<file path="config.mk">
export PLATFORM = ihp-sg13g2
export DESIGN_NAME = lc3_int_arbiter
export DESIGN_NICKNAME = d
export VERILOG_FILES = /design/src/rtl/lc3_int_arbiter.sv
export SDC_FILE = /design/constraint.sdc
export NUM_CORES = 1
export LEC_CHECK = 0
export BUFFER_PORTS_ARGS = -buffer_cell sg13g2_buf_2
export CAP_MARGIN = 10
export CORE_MARGIN = 17
export CORE_UTILIZATION = 59
export DETAILED_ROUTE_END_ITERATION = 10
export GPL_ROUTABILITY_DRIVEN = 0
export GPL_TIMING_DRIVEN = 0
export HOLD_SLACK_MARGIN = 0.12
export MAX_ROUTING_LAYER = Metal4
export PLACE_DENSITY = 0.94
export SLEW_MARGIN = 20
export SYNTH_ARGS = -nofsm -noshare
export SYNTH_HDL_FRONTEND = slang
export SYNTH_SLANG_ARGS = --single-unit
</file>
<file path="constraint.sdc">
create_clock -name clk -period 3.1 [get_ports clk]
set_input_delay 0.155 -clock clk [delete_from_list [all_inputs] [get_ports clk]]
set_output_delay 0.155 -clock clk [all_outputs]
set_load 0.01 [all_outputs]
</file>
<file path="src/rtl/lc3_int_arbiter.sv">
// LC-3 interrupt arbiter: edge-posted device requests, PSR-priority filter, round-robin tie-break.
// Optional IRQ_MASK_EN adds a per-device enable mask loaded through mask_we/mask_din.
module lc3_int_arbiter #(
  parameter int N_DEV = 4,
  parameter int IDX_W = 3
) (
  input  logic               clk,
  input  logic               rst,
  input  logic [N_DEV-1:0]   dev_req,
  input  logic [3*N_DEV-1:0] dev_pri,
  input  logic [8*N_DEV-1:0] dev_vec,
  input  logic [2:0]         cur_pri,
  input  logic               int_ack,
`ifdef IRQ_MASK_EN
  input  logic               mask_we,
  input  logic [N_DEV-1:0]   mask_din,
`endif
  output logic               IRQ,
  output logic [2:0]         INTP,
  output logic [7:0]         INTV,
  output logic [N_DEV-1:0]   dev_ack,
  output logic               busy
);

  typedef enum logic [1:0] {S_IDLE, S_REQ, S_WAIT, S_ACK} state_t;

  state_t             state;
  state_t             state_nxt;
  logic [N_DEV-1:0]   req_q;
  logic [N_DEV-1:0]   pending;
  logic [N_DEV-1:0]   pending_nxt;
  logic [N_DEV-1:0]   rise;
  logic [N_DEV-1:0]   elig;
  logic [N_DEV-1:0]   mask_en;
  logic [N_DEV-1:0]   win_oh;
  logic [IDX_W-1:0]   rr_ptr;
  logic [IDX_W-1:0]   rr_nxt;
  logic [IDX_W-1:0]   win_idx;
  logic               sel_found;
  logic [IDX_W-1:0]   sel_idx;
  logic [2:0]         sel_pri;
  logic [7:0]         sel_vec;
  logic               latch;

`ifdef IRQ_MASK_EN
  logic [N_DEV-1:0]   irq_mask;

  always_ff @(posedge clk or posedge rst) begin
    if (rst) begin
      irq_mask <= '1;
    end else if (mask_we) begin
      irq_mask <= mask_din;
    end
  end

  assign mask_en = irq_mask;
`else
  assign mask_en = '1;
`endif

  assign rise   = dev_req & ~req_q;
  assign win_oh = N_DEV'(1) << win_idx;
  assign rr_nxt = (int'(win_idx) == N_DEV - 1) ? '0 : win_idx + IDX_W'(1);

  // A new rising edge overrides the clear of the device being acknowledged.
  always_comb begin
    pending_nxt = pending;
    if (state == S_ACK) begin
      pending_nxt = pending & ~win_oh;
    end else begin
      pending_nxt = pending;
    end
    pending_nxt = pending_nxt | rise;
  end

  always_comb begin
    elig = '0;
    for (int i = 0; i < N_DEV; i++) begin
      elig[i] = pending[i] & mask_en[i] & (dev_pri[3*i +: 3] != 3'd0) &
                (dev_pri[3*i +: 3] > cur_pri);
    end
  end

  // Scan from rr_ptr upward; strict '>' keeps the first index of an equal-priority tie.
  always_comb begin : sel_proc
    int idx;
    idx       = 0;
    sel_found = 1'b0;
    sel_idx   = '0;
    sel_pri   = 3'd0;
    sel_vec   = 8'd0;
    for (int off = 0; off < N_DEV; off++) begin
      idx = int'(rr_ptr) + off;
      if (idx >= N_DEV) begin
        idx = idx - N_DEV;
      end else begin
        idx = idx;
      end
      if (elig[idx] && (dev_pri[3*idx +: 3] > sel_pri)) begin
        sel_found = 1'b1;
        sel_idx   = IDX_W'(idx);
        sel_pri   = dev_pri[3*idx +: 3];
        sel_vec   = dev_vec[8*idx +: 8];
      end else begin
        sel_found = sel_found;
      end
    end
  end

  always_comb begin
    state_nxt = state;
    latch     = 1'b0;
    case (state)
      S_IDLE: begin
        if (sel_found) begin
          latch     = 1'b1;
          state_nxt = S_REQ;
        end else begin
          state_nxt = S_IDLE;
        end
      end
      S_REQ: begin
        state_nxt = int_ack ? S_ACK : S_WAIT;
      end
      S_WAIT: begin
        if (int_ack) begin
          state_nxt = S_ACK;
        end else if (sel_found && (sel_pri > INTP)) begin
          latch     = 1'b1;
          state_nxt = S_REQ;
        end else begin
          state_nxt = S_WAIT;
        end
      end
      S_ACK: begin
        state_nxt = S_IDLE;
      end
      default: begin
        state_nxt = S_IDLE;
      end
    endcase
  end

  // Outputs are registered from the next state so they line up with the state they describe.
  always_ff @(posedge clk or posedge rst) begin
    if (rst) begin
      state   <= S_IDLE;
      req_q   <= '0;
      pending <= '0;
      rr_ptr  <= '0;
      win_idx <= '0;
      INTP    <= 3'd0;
      INTV    <= 8'd0;
      IRQ     <= 1'b0;
      busy    <= 1'b0;
      dev_ack <= '0;
    end else begin
      state   <= state_nxt;
      req_q   <= dev_req;
      pending <= pending_nxt;
      if (latch) begin
        win_idx <= sel_idx;
        INTP    <= sel_pri;
        INTV    <= sel_vec;
      end
      if (state == S_ACK) begin
        rr_ptr <= rr_nxt;
      end
      IRQ     <= (state_nxt == S_REQ);
      busy    <= (state_nxt == S_REQ) || (state_nxt == S_WAIT);
      dev_ack <= (state_nxt == S_ACK) ? win_oh : '0;
    end
  end

endmodule

</file>
==> run_summary.xml, run 1 <==
<?xml version="1.0" encoding="UTF-8"?>
<metrics>
  <group name="outcome">
    <metric name="run_status" unit="">finished, final reports clean</metric>
  </group>
  <group name="synthesis">
    <metric name="synthesis.yosys.warnings" unit="">1</metric>
    <metric name="syn-cell-area" unit="µm²">6430</metric>
    <metric name="synth_cells" unit="">434</metric>
    <metric name="synth_sequential_area_ratio" unit="">0.236</metric>
    <metric name="ys_top_cells_by_area" unit="">sg13g2_dfrbpq_1 24%, sg13g2_mux2_1 13%, sg13g2_mux4_1 12%</metric>
    <metric name="synth_nets" unit="">488</metric>
    <metric name="synth_largest_area_cell" unit="">sg13g2_dfrbpq_1</metric>
    <metric name="yosys_register_bits" unit="">31</metric>
    <metric name="yosysTopAreaCellShare" unit="">0.236</metric>
    <metric name="avg_cell_area_syn" unit="µm²">14.8</metric>
    <metric name="ys.flop_type" unit="">sg13g2_dfrbpq_1</metric>
    <metric name="post_synth_num_cell_types" unit="">37</metric>
  </group>
  <group name="clock_tree">
    <metric name="clk-insertion-delay-late" unit="ps">230</metric>
    <metric name="htreeDepth" unit="">3</metric>
    <metric name="cts_tree" unit="">built</metric>
    <metric name="cts.sink_count" unit="">31</metric>
    <metric name="number_of_buffers_on_the_longest_clock_path" unit="">2</metric>
    <metric name="clock_tree.root_cell" unit="">sg13g2_buf_4</metric>
    <metric name="cts_made_buffers" unit="">9</metric>
    <metric name="clk_pin_slew" unit="ps">40</metric>
  </group>
  <group name="floorplan">
    <metric name="die_height" unit="µm">138</metric>
    <metric name="starting_utilization_of_the_core_area" unit="">0.608</metric>
    <metric name="core.rowCount" unit="">27</metric>
    <metric name="coreArea" unit="µm²">10600</metric>
    <metric name="tapcell.inserted" unit="">0</metric>
    <metric name="pin_count" unit="">71</metric>
    <metric name="dieArea" unit="µm²">19200</metric>
    <metric name="dieWidth" unit="µm">138</metric>
  </group>
  <group name="layout">
    <metric name="area_growth_syn_to_layout" unit="%">17.3</metric>
    <metric name="antenna_diode_count" unit="">0</metric>
    <metric name="nNetsFinal" unit="">599</metric>
    <metric name="final_core_util" unit="">0.713</metric>
    <metric name="final_layout_size_suffix_gt1_frac" unit="">0.241</metric>
  </group>
  <group name="setup_path">
    <metric name="path_class" unit="">flip-flop to flip-flop</metric>
    <metric name="critPathMaxFanout" unit="">8</metric>
    <metric name="crit_arrival" unit="ps">3050</metric>
    <metric name="cp_data_required_time" unit="ps">3210</metric>
    <metric name="crit_path_start_kind" unit="">flip-flop</metric>
    <metric name="worst_setup_path_end_kind" unit="">flip-flop</metric>
  </group>
  <group name="run">
    <metric name="cap_viol_max_count" unit="">0</metric>
  </group>
  <group name="sta">
    <metric name="maxClockFrequency" unit="MHz">340</metric>
    <metric name="slew-limit-headroom" unit="">0.842</metric>
    <metric name="layout_min_cycle_time" unit="ps">2940</metric>
    <metric name="pins_over_their_fanout_limit" unit="">0</metric>
    <metric name="rsz0062_at_grt" unit="">false</metric>
    <metric name="hold_slack" unit="ps">172</metric>
    <metric name="totalNegativeSetupSlack" unit="ps">0</metric>
    <metric name="max_slew.worst_pin.slew" unit="ps">397</metric>
    <metric name="final-max-slew-violation-count" unit="">0</metric>
    <metric name="post_layout_worst_setup_margin" unit="ps">159</metric>
    <metric name="final_hold_violation_count" unit="">0</metric>
    <metric name="layout_worst_path_cycle_share" unit="">0.949</metric>
    <metric name="setup-violations-final" unit="">0</metric>
    <metric name="fin_skew" unit="ps">6.74</metric>
  </group>
  <group name="power">
    <metric name="total_power_consumption_of_the_routed_design" unit="mW">3.91</metric>
    <metric name="static-leakage-power" unit="nW">255</metric>
    <metric name="power.density" unit="nW/µm²">519</metric>
    <metric name="vdd_ir_drop_max" unit="mV">4.72</metric>
  </group>
  <group name="detailed_routing">
    <metric name="wire_per_inst" unit="µm">29.8</metric>
    <metric name="metal4_length" unit="µm">1590</metric>
    <metric name="wl_metal2" unit="µm">8420</metric>
    <metric name="drtIter0Drc" unit="">589</metric>
    <metric name="route.detailed.vias_per_inst" unit="">7.33</metric>
    <metric name="finalWirelength" unit="µm">16200</metric>
    <metric name="count_of_unresolved_drc_violations_after_routing" unit="">0</metric>
    <metric name="metal3_wirelength" unit="µm">6200</metric>
    <metric name="num_vias" unit="">3987</metric>
    <metric name="drt_first_pass_iters" unit="">5</metric>
    <metric name="drtAntennaViolNets" unit="">0</metric>
  </group>
  <group name="grt">
    <metric name="overflow" unit="">0</metric>
    <metric name="first_global_vias" unit="">3841</metric>
    <metric name="grt_first_pass_wirelength" unit="µm">25800</metric>
    <metric name="gr-usage-all-layers" unit="">0.161</metric>
    <metric name="grt_antenna_before_repair" unit="">0</metric>
    <metric name="largest_net_degree_at_the_start_of_global_routing" unit="">9</metric>
  </group>
  <group name="placed_design">
    <metric name="detailedPlace.worstSlack" unit="ps">-430</metric>
    <metric name="dpl.hpwl" unit="µm">12500</metric>
    <metric name="io_buffer_count" unit="">63</metric>
  </group>
  <group name="min_path">
    <metric name="hp-class" unit="">input port to flip-flop</metric>
  </group>
</metrics>
==> cell families after synthesis <==
group | count (synthesis) | share of synthesized area
flip-flops | 31 | 0.236
multiplexers | 66 | 0.251
AO/OA/AOI/OAI | 119 | 0.200
AND/OR/NAND/NOR | 154 | 0.222
buffers and inverters | 64 | 0.0909
==> path summary, 6_finish.rpt <==
kind | startpoint | to | slack, ps | depth (start not counted)
min in group asynchronous | rst | busy | 320 | 3
max in group asynchronous | rst | dev_ack[1] | 2130 | 6
worst max-delay path | rr_ptr[0] | win_idx[1] | 160 | 21
worst max register to register | rr_ptr[0] | win_idx[1] | 160 | 21
worst min register to register | req_q[1] | pending[1] | 260 | 1
worst min-delay path | int_ack | busy | 170 | 3
==> final cells by class <==
type | count | area (µm²)
Fill cell | 451 | 3040
Sequential cell | 31 | 1520
Timing Repair Buffer | 100 | 938
Buffer | 36 | 415
Inverter | 28 | 171
Clock inverter | 1 | 5.44
Clock buffer | 9 | 131
Multi-Input combinational cell | 339 | 4360
==> flip-flops by register name (all words and copies together) (netlist names) <==
register	count
state	2
busy	1
dev_ack	4
INTV	8
INTP	3
win_idx	2
pending	4
IRQ	1
req_q	4
rr_ptr	2
==> stage by stage <==
step           area, µm²  std cells
6_report            7540        544
5_1_grt             7540        544
4_1_cts             7420        538
3_5_place_dp        7190        523
3_3_place_gp        7000        497
2_1_floorplan       6430        434
==> layer usage <==
metal,track usage,vias to the layer above,share of wire
Metal3,0.154,286,0.38
Metal2,0.324,1842,0.52
Metal5,-,-,0
Metal4,0.00656,0,0.098
Metal1,-,1859,-
==> synthesized netlist by cell type (3+ instances only) <==
master            n
sg13g2_a21o_1    12
sg13g2_a21oi_1   30
sg13g2_a221oi_1  24
sg13g2_a22oi_1    6
sg13g2_and2_1     7
sg13g2_buf_1     13
sg13g2_buf_2     13
sg13g2_buf_4      6
sg13g2_buf_8      3
sg13g2_dfrbpq_1  31
sg13g2_inv_1     25
sg13g2_mux2_1    45
sg13g2_mux4_1    21
sg13g2_nand2_1   28
sg13g2_nand2b_1  13
sg13g2_nand3_1    8
sg13g2_nand3b_1   4
sg13g2_nand4_1    4
sg13g2_nor2_1    35
sg13g2_nor2_2     3
sg13g2_nor2b_1   18
sg13g2_nor2b_2    3
sg13g2_nor3_1    10
sg13g2_nor3_2     3
sg13g2_nor4_1     3
sg13g2_o21ai_1   43
sg13g2_or3_1      3
sg13g2_or4_1      4
==> layout by cell type (no fill, tap or decap), drive strengths merged, types with 4 or more instances in the layout <==
| cell type | count |
|---|---|
| buf | 141 |
| mux2 | 45 |
| o21ai | 43 |
| nor2 | 38 |
| a21oi | 32 |
| dfrbpq | 31 |
| inv | 29 |
| nand2 | 28 |
| a221oi | 24 |
| mux4 | 21 |
| nor2b | 21 |
| a21o | 14 |
| nand2b | 13 |
| nor3 | 13 |
| nand3 | 8 |
| and2 | 7 |
| a22oi | 6 |
| nor4 | 5 |
| nand3b | 4 |
| nand4 | 4 |
| or4 | 4 |
| dlygate4sd3 | 4 |
==> timing repair <==
item / CTS / global route
hold buffers: 4 / 0
pin swaps: 1 / 7
endpoints found under the hold margin: 7 / 0
setup buffers: 1 / 6
gates resized for setup: 9 / 15
setup endpoints to repair: 14 / 13
==> critical path, stage by stage (launching register included) <==
cell and delay (ps):
sg13g2_dfrbpq_1 170, sg13g2_buf_1 150, sg13g2_inv_2 130, sg13g2_buf_2 130, sg13g2_buf_2 140, sg13g2_and4_1 110, sg13g2_a22oi_1 150, sg13g2_nand3_1 200
sg13g2_buf_1 110, sg13g2_a21o_2 130, sg13g2_nand3b_1 90, sg13g2_a21o_2 140, sg13g2_a21oi_2 60, sg13g2_o21ai_1 110, sg13g2_buf_4 120, sg13g2_buf_2 130
sg13g2_a221oi_1 100, sg13g2_o21ai_1 130, sg13g2_buf_4 140, sg13g2_buf_16 70, sg13g2_buf_4 130, sg13g2_mux2_1 180
==> report_power, final <==
group / switching [mW] / internal [mW]
Sequential: 0.0606 / 0.777
Combinational: 1.48 / 1.38
Clock: 0.104 / 0.107
No activity file was read; power rests on OpenSTA's default activity.
==> run 2: changes to the inputs <==
--- a/config.mk
+++ b/config.mk
@@ -8,13 +8,14 @@
 export BUFFER_PORTS_ARGS = -buffer_cell sg13g2_buf_2
 export CAP_MARGIN = 10
 export CORE_MARGIN = 17
-export CORE_UTILIZATION = 59
+export CORE_UTILIZATION = 50
+export CTS_BUF_LIST = sg13g2_buf_4 sg13g2_buf_8
 export DETAILED_ROUTE_END_ITERATION = 10
 export GPL_ROUTABILITY_DRIVEN = 0
 export GPL_TIMING_DRIVEN = 0
 export HOLD_SLACK_MARGIN = 0.12
 export MAX_ROUTING_LAYER = Metal4
-export PLACE_DENSITY = 0.94
+export PLACE_DENSITY = 0.83
 export SLEW_MARGIN = 20
 export SYNTH_ARGS = -nofsm -noshare
 export SYNTH_HDL_FRONTEND = slang
==> run 2 against run 1 <==
- count of clock-buffer cells in the layout unchanged
- die area up 13%
- flip-flop and latch count stayed put
- total power fell by 1.6%
- utilization fell by 10 points
- global-route usage is 2.9 points lower
- clock power shrank 2%
- critical endpoint unchanged
==> run_summary.xml, run 2 (synthesis gave the netlist of run 1 again) <==
<?xml version="1.0" encoding="UTF-8"?>
<metrics>
  <group name="layout">
    <metric name="final_cell_mix" unit="">81 x sg13g2_buf_2, 45 x sg13g2_mux2_1, 43 x sg13g2_o21ai_1, 36 x sg13g2_buf_1, 35 x sg13g2_nor2_1</metric>
    <metric name="fin_area" unit="µm²">7520</metric>
    <metric name="regMostFlops" unit="">INTV</metric>
    <metric name="mostFrequentLayoutCell" unit="">sg13g2_buf_2</metric>
    <metric name="antenna_diode_count" unit="">0</metric>
    <metric name="largest_register_ff_count" unit="">8</metric>
    <metric name="nNetsFinal" unit="">598</metric>
    <metric name="area_growth_syn_to_layout" unit="%">17.0</metric>
    <metric name="final_layout_size_suffix_gt1_frac" unit="">0.241</metric>
    <metric name="fillCellCount" unit="">648</metric>
  </group>
  <group name="setup_path">
    <metric name="crit_path_start_kind" unit="">flip-flop</metric>
    <metric name="cp_data_required_time" unit="ps">3200</metric>
    <metric name="worst_setup_path_end_kind" unit="">flip-flop</metric>
    <metric name="critPathSlowestCell" unit="">sg13g2_mux2_1</metric>
    <metric name="cp-endpoint" unit="">win_idx[1]</metric>
    <metric name="timing.critical_path.buf_inv" unit="">13</metric>
    <metric name="cell_by_cell_trace_of_the_critical_path" unit="">buf_2 -&gt; buf_4 -&gt; buf_2 -&gt; buf_2 -&gt; buf_2 -&gt; buf_4 -&gt; mux2_1 -&gt; inv_1 -&gt; a21o_2 -&gt; nor2_1 -&gt; a221oi_1 -&gt; buf_1 -&gt; a21oi_2 -&gt; a21oi_2 -&gt; o21ai_1 -&gt; buf_4 -&gt; buf_2 -&gt; nor2b_2 -&gt; a221oi_1 -&gt; o21ai_1 -&gt; buf_4 -&gt; buf_16 -&gt; buf_4 -&gt; mux2_1</metric>
    <metric name="worstRegToRegCells" unit="">24</metric>
    <metric name="critical_path.reg2reg.endpoint" unit="">win_idx[1]</metric>
    <metric name="reg2reg_from" unit="">rr_ptr[1]</metric>
    <metric name="critPathMaxFanout" unit="">8</metric>
    <metric name="critical_path_depth" unit="">24</metric>
    <metric name="startpoint" unit="">rr_ptr[1]</metric>
    <metric name="crit_arrival" unit="ps">3030</metric>
    <metric name="cpLargestDelayFamily" unit="">buffers and inverters</metric>
    <metric name="crit_path_max_incr_delay" unit="ps">180</metric>
    <metric name="setup.reg_to_reg.worst_slack" unit="ps">170</metric>
    <metric name="path_class" unit="">flip-flop to flip-flop</metric>
  </group>
  <group name="sta">
    <metric name="pins_over_their_fanout_limit" unit="">0</metric>
    <metric name="post_layout_worst_setup_margin" unit="ps">171</metric>
    <metric name="final_hold_violation_count" unit="">0</metric>
    <metric name="fin_skew" unit="ps">11.8</metric>
    <metric name="hold_slack" unit="ps">172</metric>
    <metric name="slew-limit-headroom" unit="">0.864</metric>
    <metric name="maxClockFrequency" unit="MHz">341</metric>
    <metric name="max_slew.worst_pin.slew" unit="ps">341</metric>
    <metric name="layout_min_cycle_time" unit="ps">2930</metric>
    <metric name="layout_worst_path_cycle_share" unit="">0.945</metric>
    <metric name="totalNegativeSetupSlack" unit="ps">0</metric>
    <metric name="setup-violations-final" unit="">0</metric>
    <metric name="final-max-slew-violation-count" unit="">0</metric>
  </group>
  <group name="detailed_routing">
    <metric name="count_of_unresolved_drc_violations_after_routing" unit="">0</metric>
    <metric name="route.detailed.vias_per_inst" unit="">7.11</metric>
    <metric name="finalWirelength" unit="µm">15400</metric>
    <metric name="wire_per_inst" unit="µm">28.4</metric>
    <metric name="num_vias" unit="">3862</metric>
    <metric name="drtIter0Drc" unit="">394</metric>
    <metric name="drtAntennaViolNets" unit="">0</metric>
    <metric name="drt_first_pass_iters" unit="">4</metric>
  </group>
  <group name="power">
    <metric name="total_power_consumption_of_the_routed_design" unit="mW">3.85</metric>
    <metric name="vdd_ir_drop_max" unit="mV">4.62</metric>
    <metric name="power.density" unit="nW/µm²">511</metric>
    <metric name="static-leakage-power" unit="nW">352</metric>
  </group>
  <group name="grt">
    <metric name="globalRoutemetal2Util" unit="">0.253</metric>
    <metric name="grt_antenna_before_repair" unit="">0</metric>
    <metric name="largest_net_degree_at_the_start_of_global_routing" unit="">9</metric>
    <metric name="first_global_vias" unit="">3740</metric>
    <metric name="busiest_layer" unit="">Metal2</metric>
    <metric name="groute.layer.metal4.usage" unit="">0.00233</metric>
    <metric name="grt_first_pass_wirelength" unit="µm">23900</metric>
    <metric name="grt_util_metal3" unit="">0.137</metric>
    <metric name="overflow" unit="">0</metric>
    <metric name="gr-usage-all-layers" unit="">0.131</metric>
  </group>
  <group name="floorplan">
    <metric name="core.rowCount" unit="">29</metric>
    <metric name="coreArea" unit="µm²">12400</metric>
    <metric name="dieWidth" unit="µm">147</metric>
    <metric name="die_height" unit="µm">147</metric>
    <metric name="dieArea" unit="µm²">21700</metric>
    <metric name="tapcell.inserted" unit="">0</metric>
    <metric name="pin_count" unit="">71</metric>
    <metric name="starting_utilization_of_the_core_area" unit="">0.520</metric>
  </group>
  <group name="placed_design">
    <metric name="dpl.hpwl" unit="µm">12200</metric>
    <metric name="detailedPlace.worstSlack" unit="ps">-357</metric>
    <metric name="io_buffer_count" unit="">63</metric>
    <metric name="post_place_cell_area" unit="µm²">7180</metric>
  </group>
  <group name="clock_tree">
    <metric name="cts_made_buffers" unit="">9</metric>
    <metric name="htreeDepth" unit="">3</metric>
    <metric name="cts_tree" unit="">built</metric>
    <metric name="clk_pin_slew" unit="ps">40</metric>
    <metric name="clk-insertion-delay-late" unit="ps">230</metric>
    <metric name="cts.sink_count" unit="">31</metric>
    <metric name="number_of_buffers_on_the_longest_clock_path" unit="">2</metric>
    <metric name="clock_tree.root_cell" unit="">sg13g2_buf_4</metric>
  </group>
  <group name="min_path">
    <metric name="hp-class" unit="">input port to flip-flop</metric>
  </group>
  <group name="outcome">
    <metric name="run_status" unit="">finished, final reports clean</metric>
  </group>
  <group name="run">
    <metric name="cap_viol_max_count" unit="">0</metric>
  </group>
</metrics>
-- run 2: cell types whose count changed in the layout (fill, tap and decap cells not counted) --
cell,delta
sg13g2_a21o_1,-1
sg13g2_a21o_2,+1
sg13g2_buf_1,+1
sg13g2_buf_4,-1
sg13g2_buf_8,-1
sg13g2_inv_2,-1
sg13g2_inv_4,+1
sg13g2_nor3_1,-1
sg13g2_nor3_2,+1
-- run 2: tightest hold or removal path, delay by kind of cell --
family | cells | cell delay, ps
buffers and inverters | 1 | 80
and+or+nand+nor | 2 | 120
-- run 2: metrics by stage --
stage	utilization	cells
after CTS	0.600	538
after detailed placement	0.581	522
after global placement	0.566	497
final	0.609	543
after global routing	0.609	543
after floorplan	-	434
-- run 2: worst min-delay path by stage --
stage | from | slack [ps] | endpoint | depth (start not counted)
floorplan | dev_req[0] | 190 | req_q[0] | 0
global placement | req_q[3] | 250 | pending[3] | 1
detailed placement | req_q[1] | 250 | pending[1] | 1
CTS | int_ack | 160 | busy | 3
global route | int_ack | 160 | busy | 3
finish | int_ack | 170 | busy | 3
-- run 2: cell type report --
| cell class | count | area [µm²] | share of cell area |
|---|---|---|---|
| Buffer | 36 | 415 | 0.0552 |
| Clock buffer | 9 | 131 | 0.0174 |
| Clock inverter | 1 | 5.44 | 0.000723 |
| Inverter | 28 | 174 | 0.0231 |
| Multi-Input combinational cell | 339 | 4370 | 0.581 |
| Sequential cell | 31 | 1520 | 0.202 |
| Timing Repair Buffer | 99 | 907 | 0.121 |
-- run 2: layer usage --
layer   wire length, µm  share of wire
Metal5                0              0
Metal4             1040          0.067
Metal3             6240           0.40
Metal2             8140           0.53
-- run 2: power by group --
part	total, mW	internal [mW]	switching (mW)
Sequential	0.839	0.777	0.0622
Combinational	2.80	1.38	1.42
Clock	0.207	0.107	0.0999
Total	3.85	2.26	1.59
-- run 2: what timing repair did --
item                                    CTS  global route
endpoints found under the setup margin   14            14
pin swaps                                 1             5
hold endpoints to repair                  8             0
gates resized for setup                   6            17
setup buffers                             2             5
hold buffers                              4             0
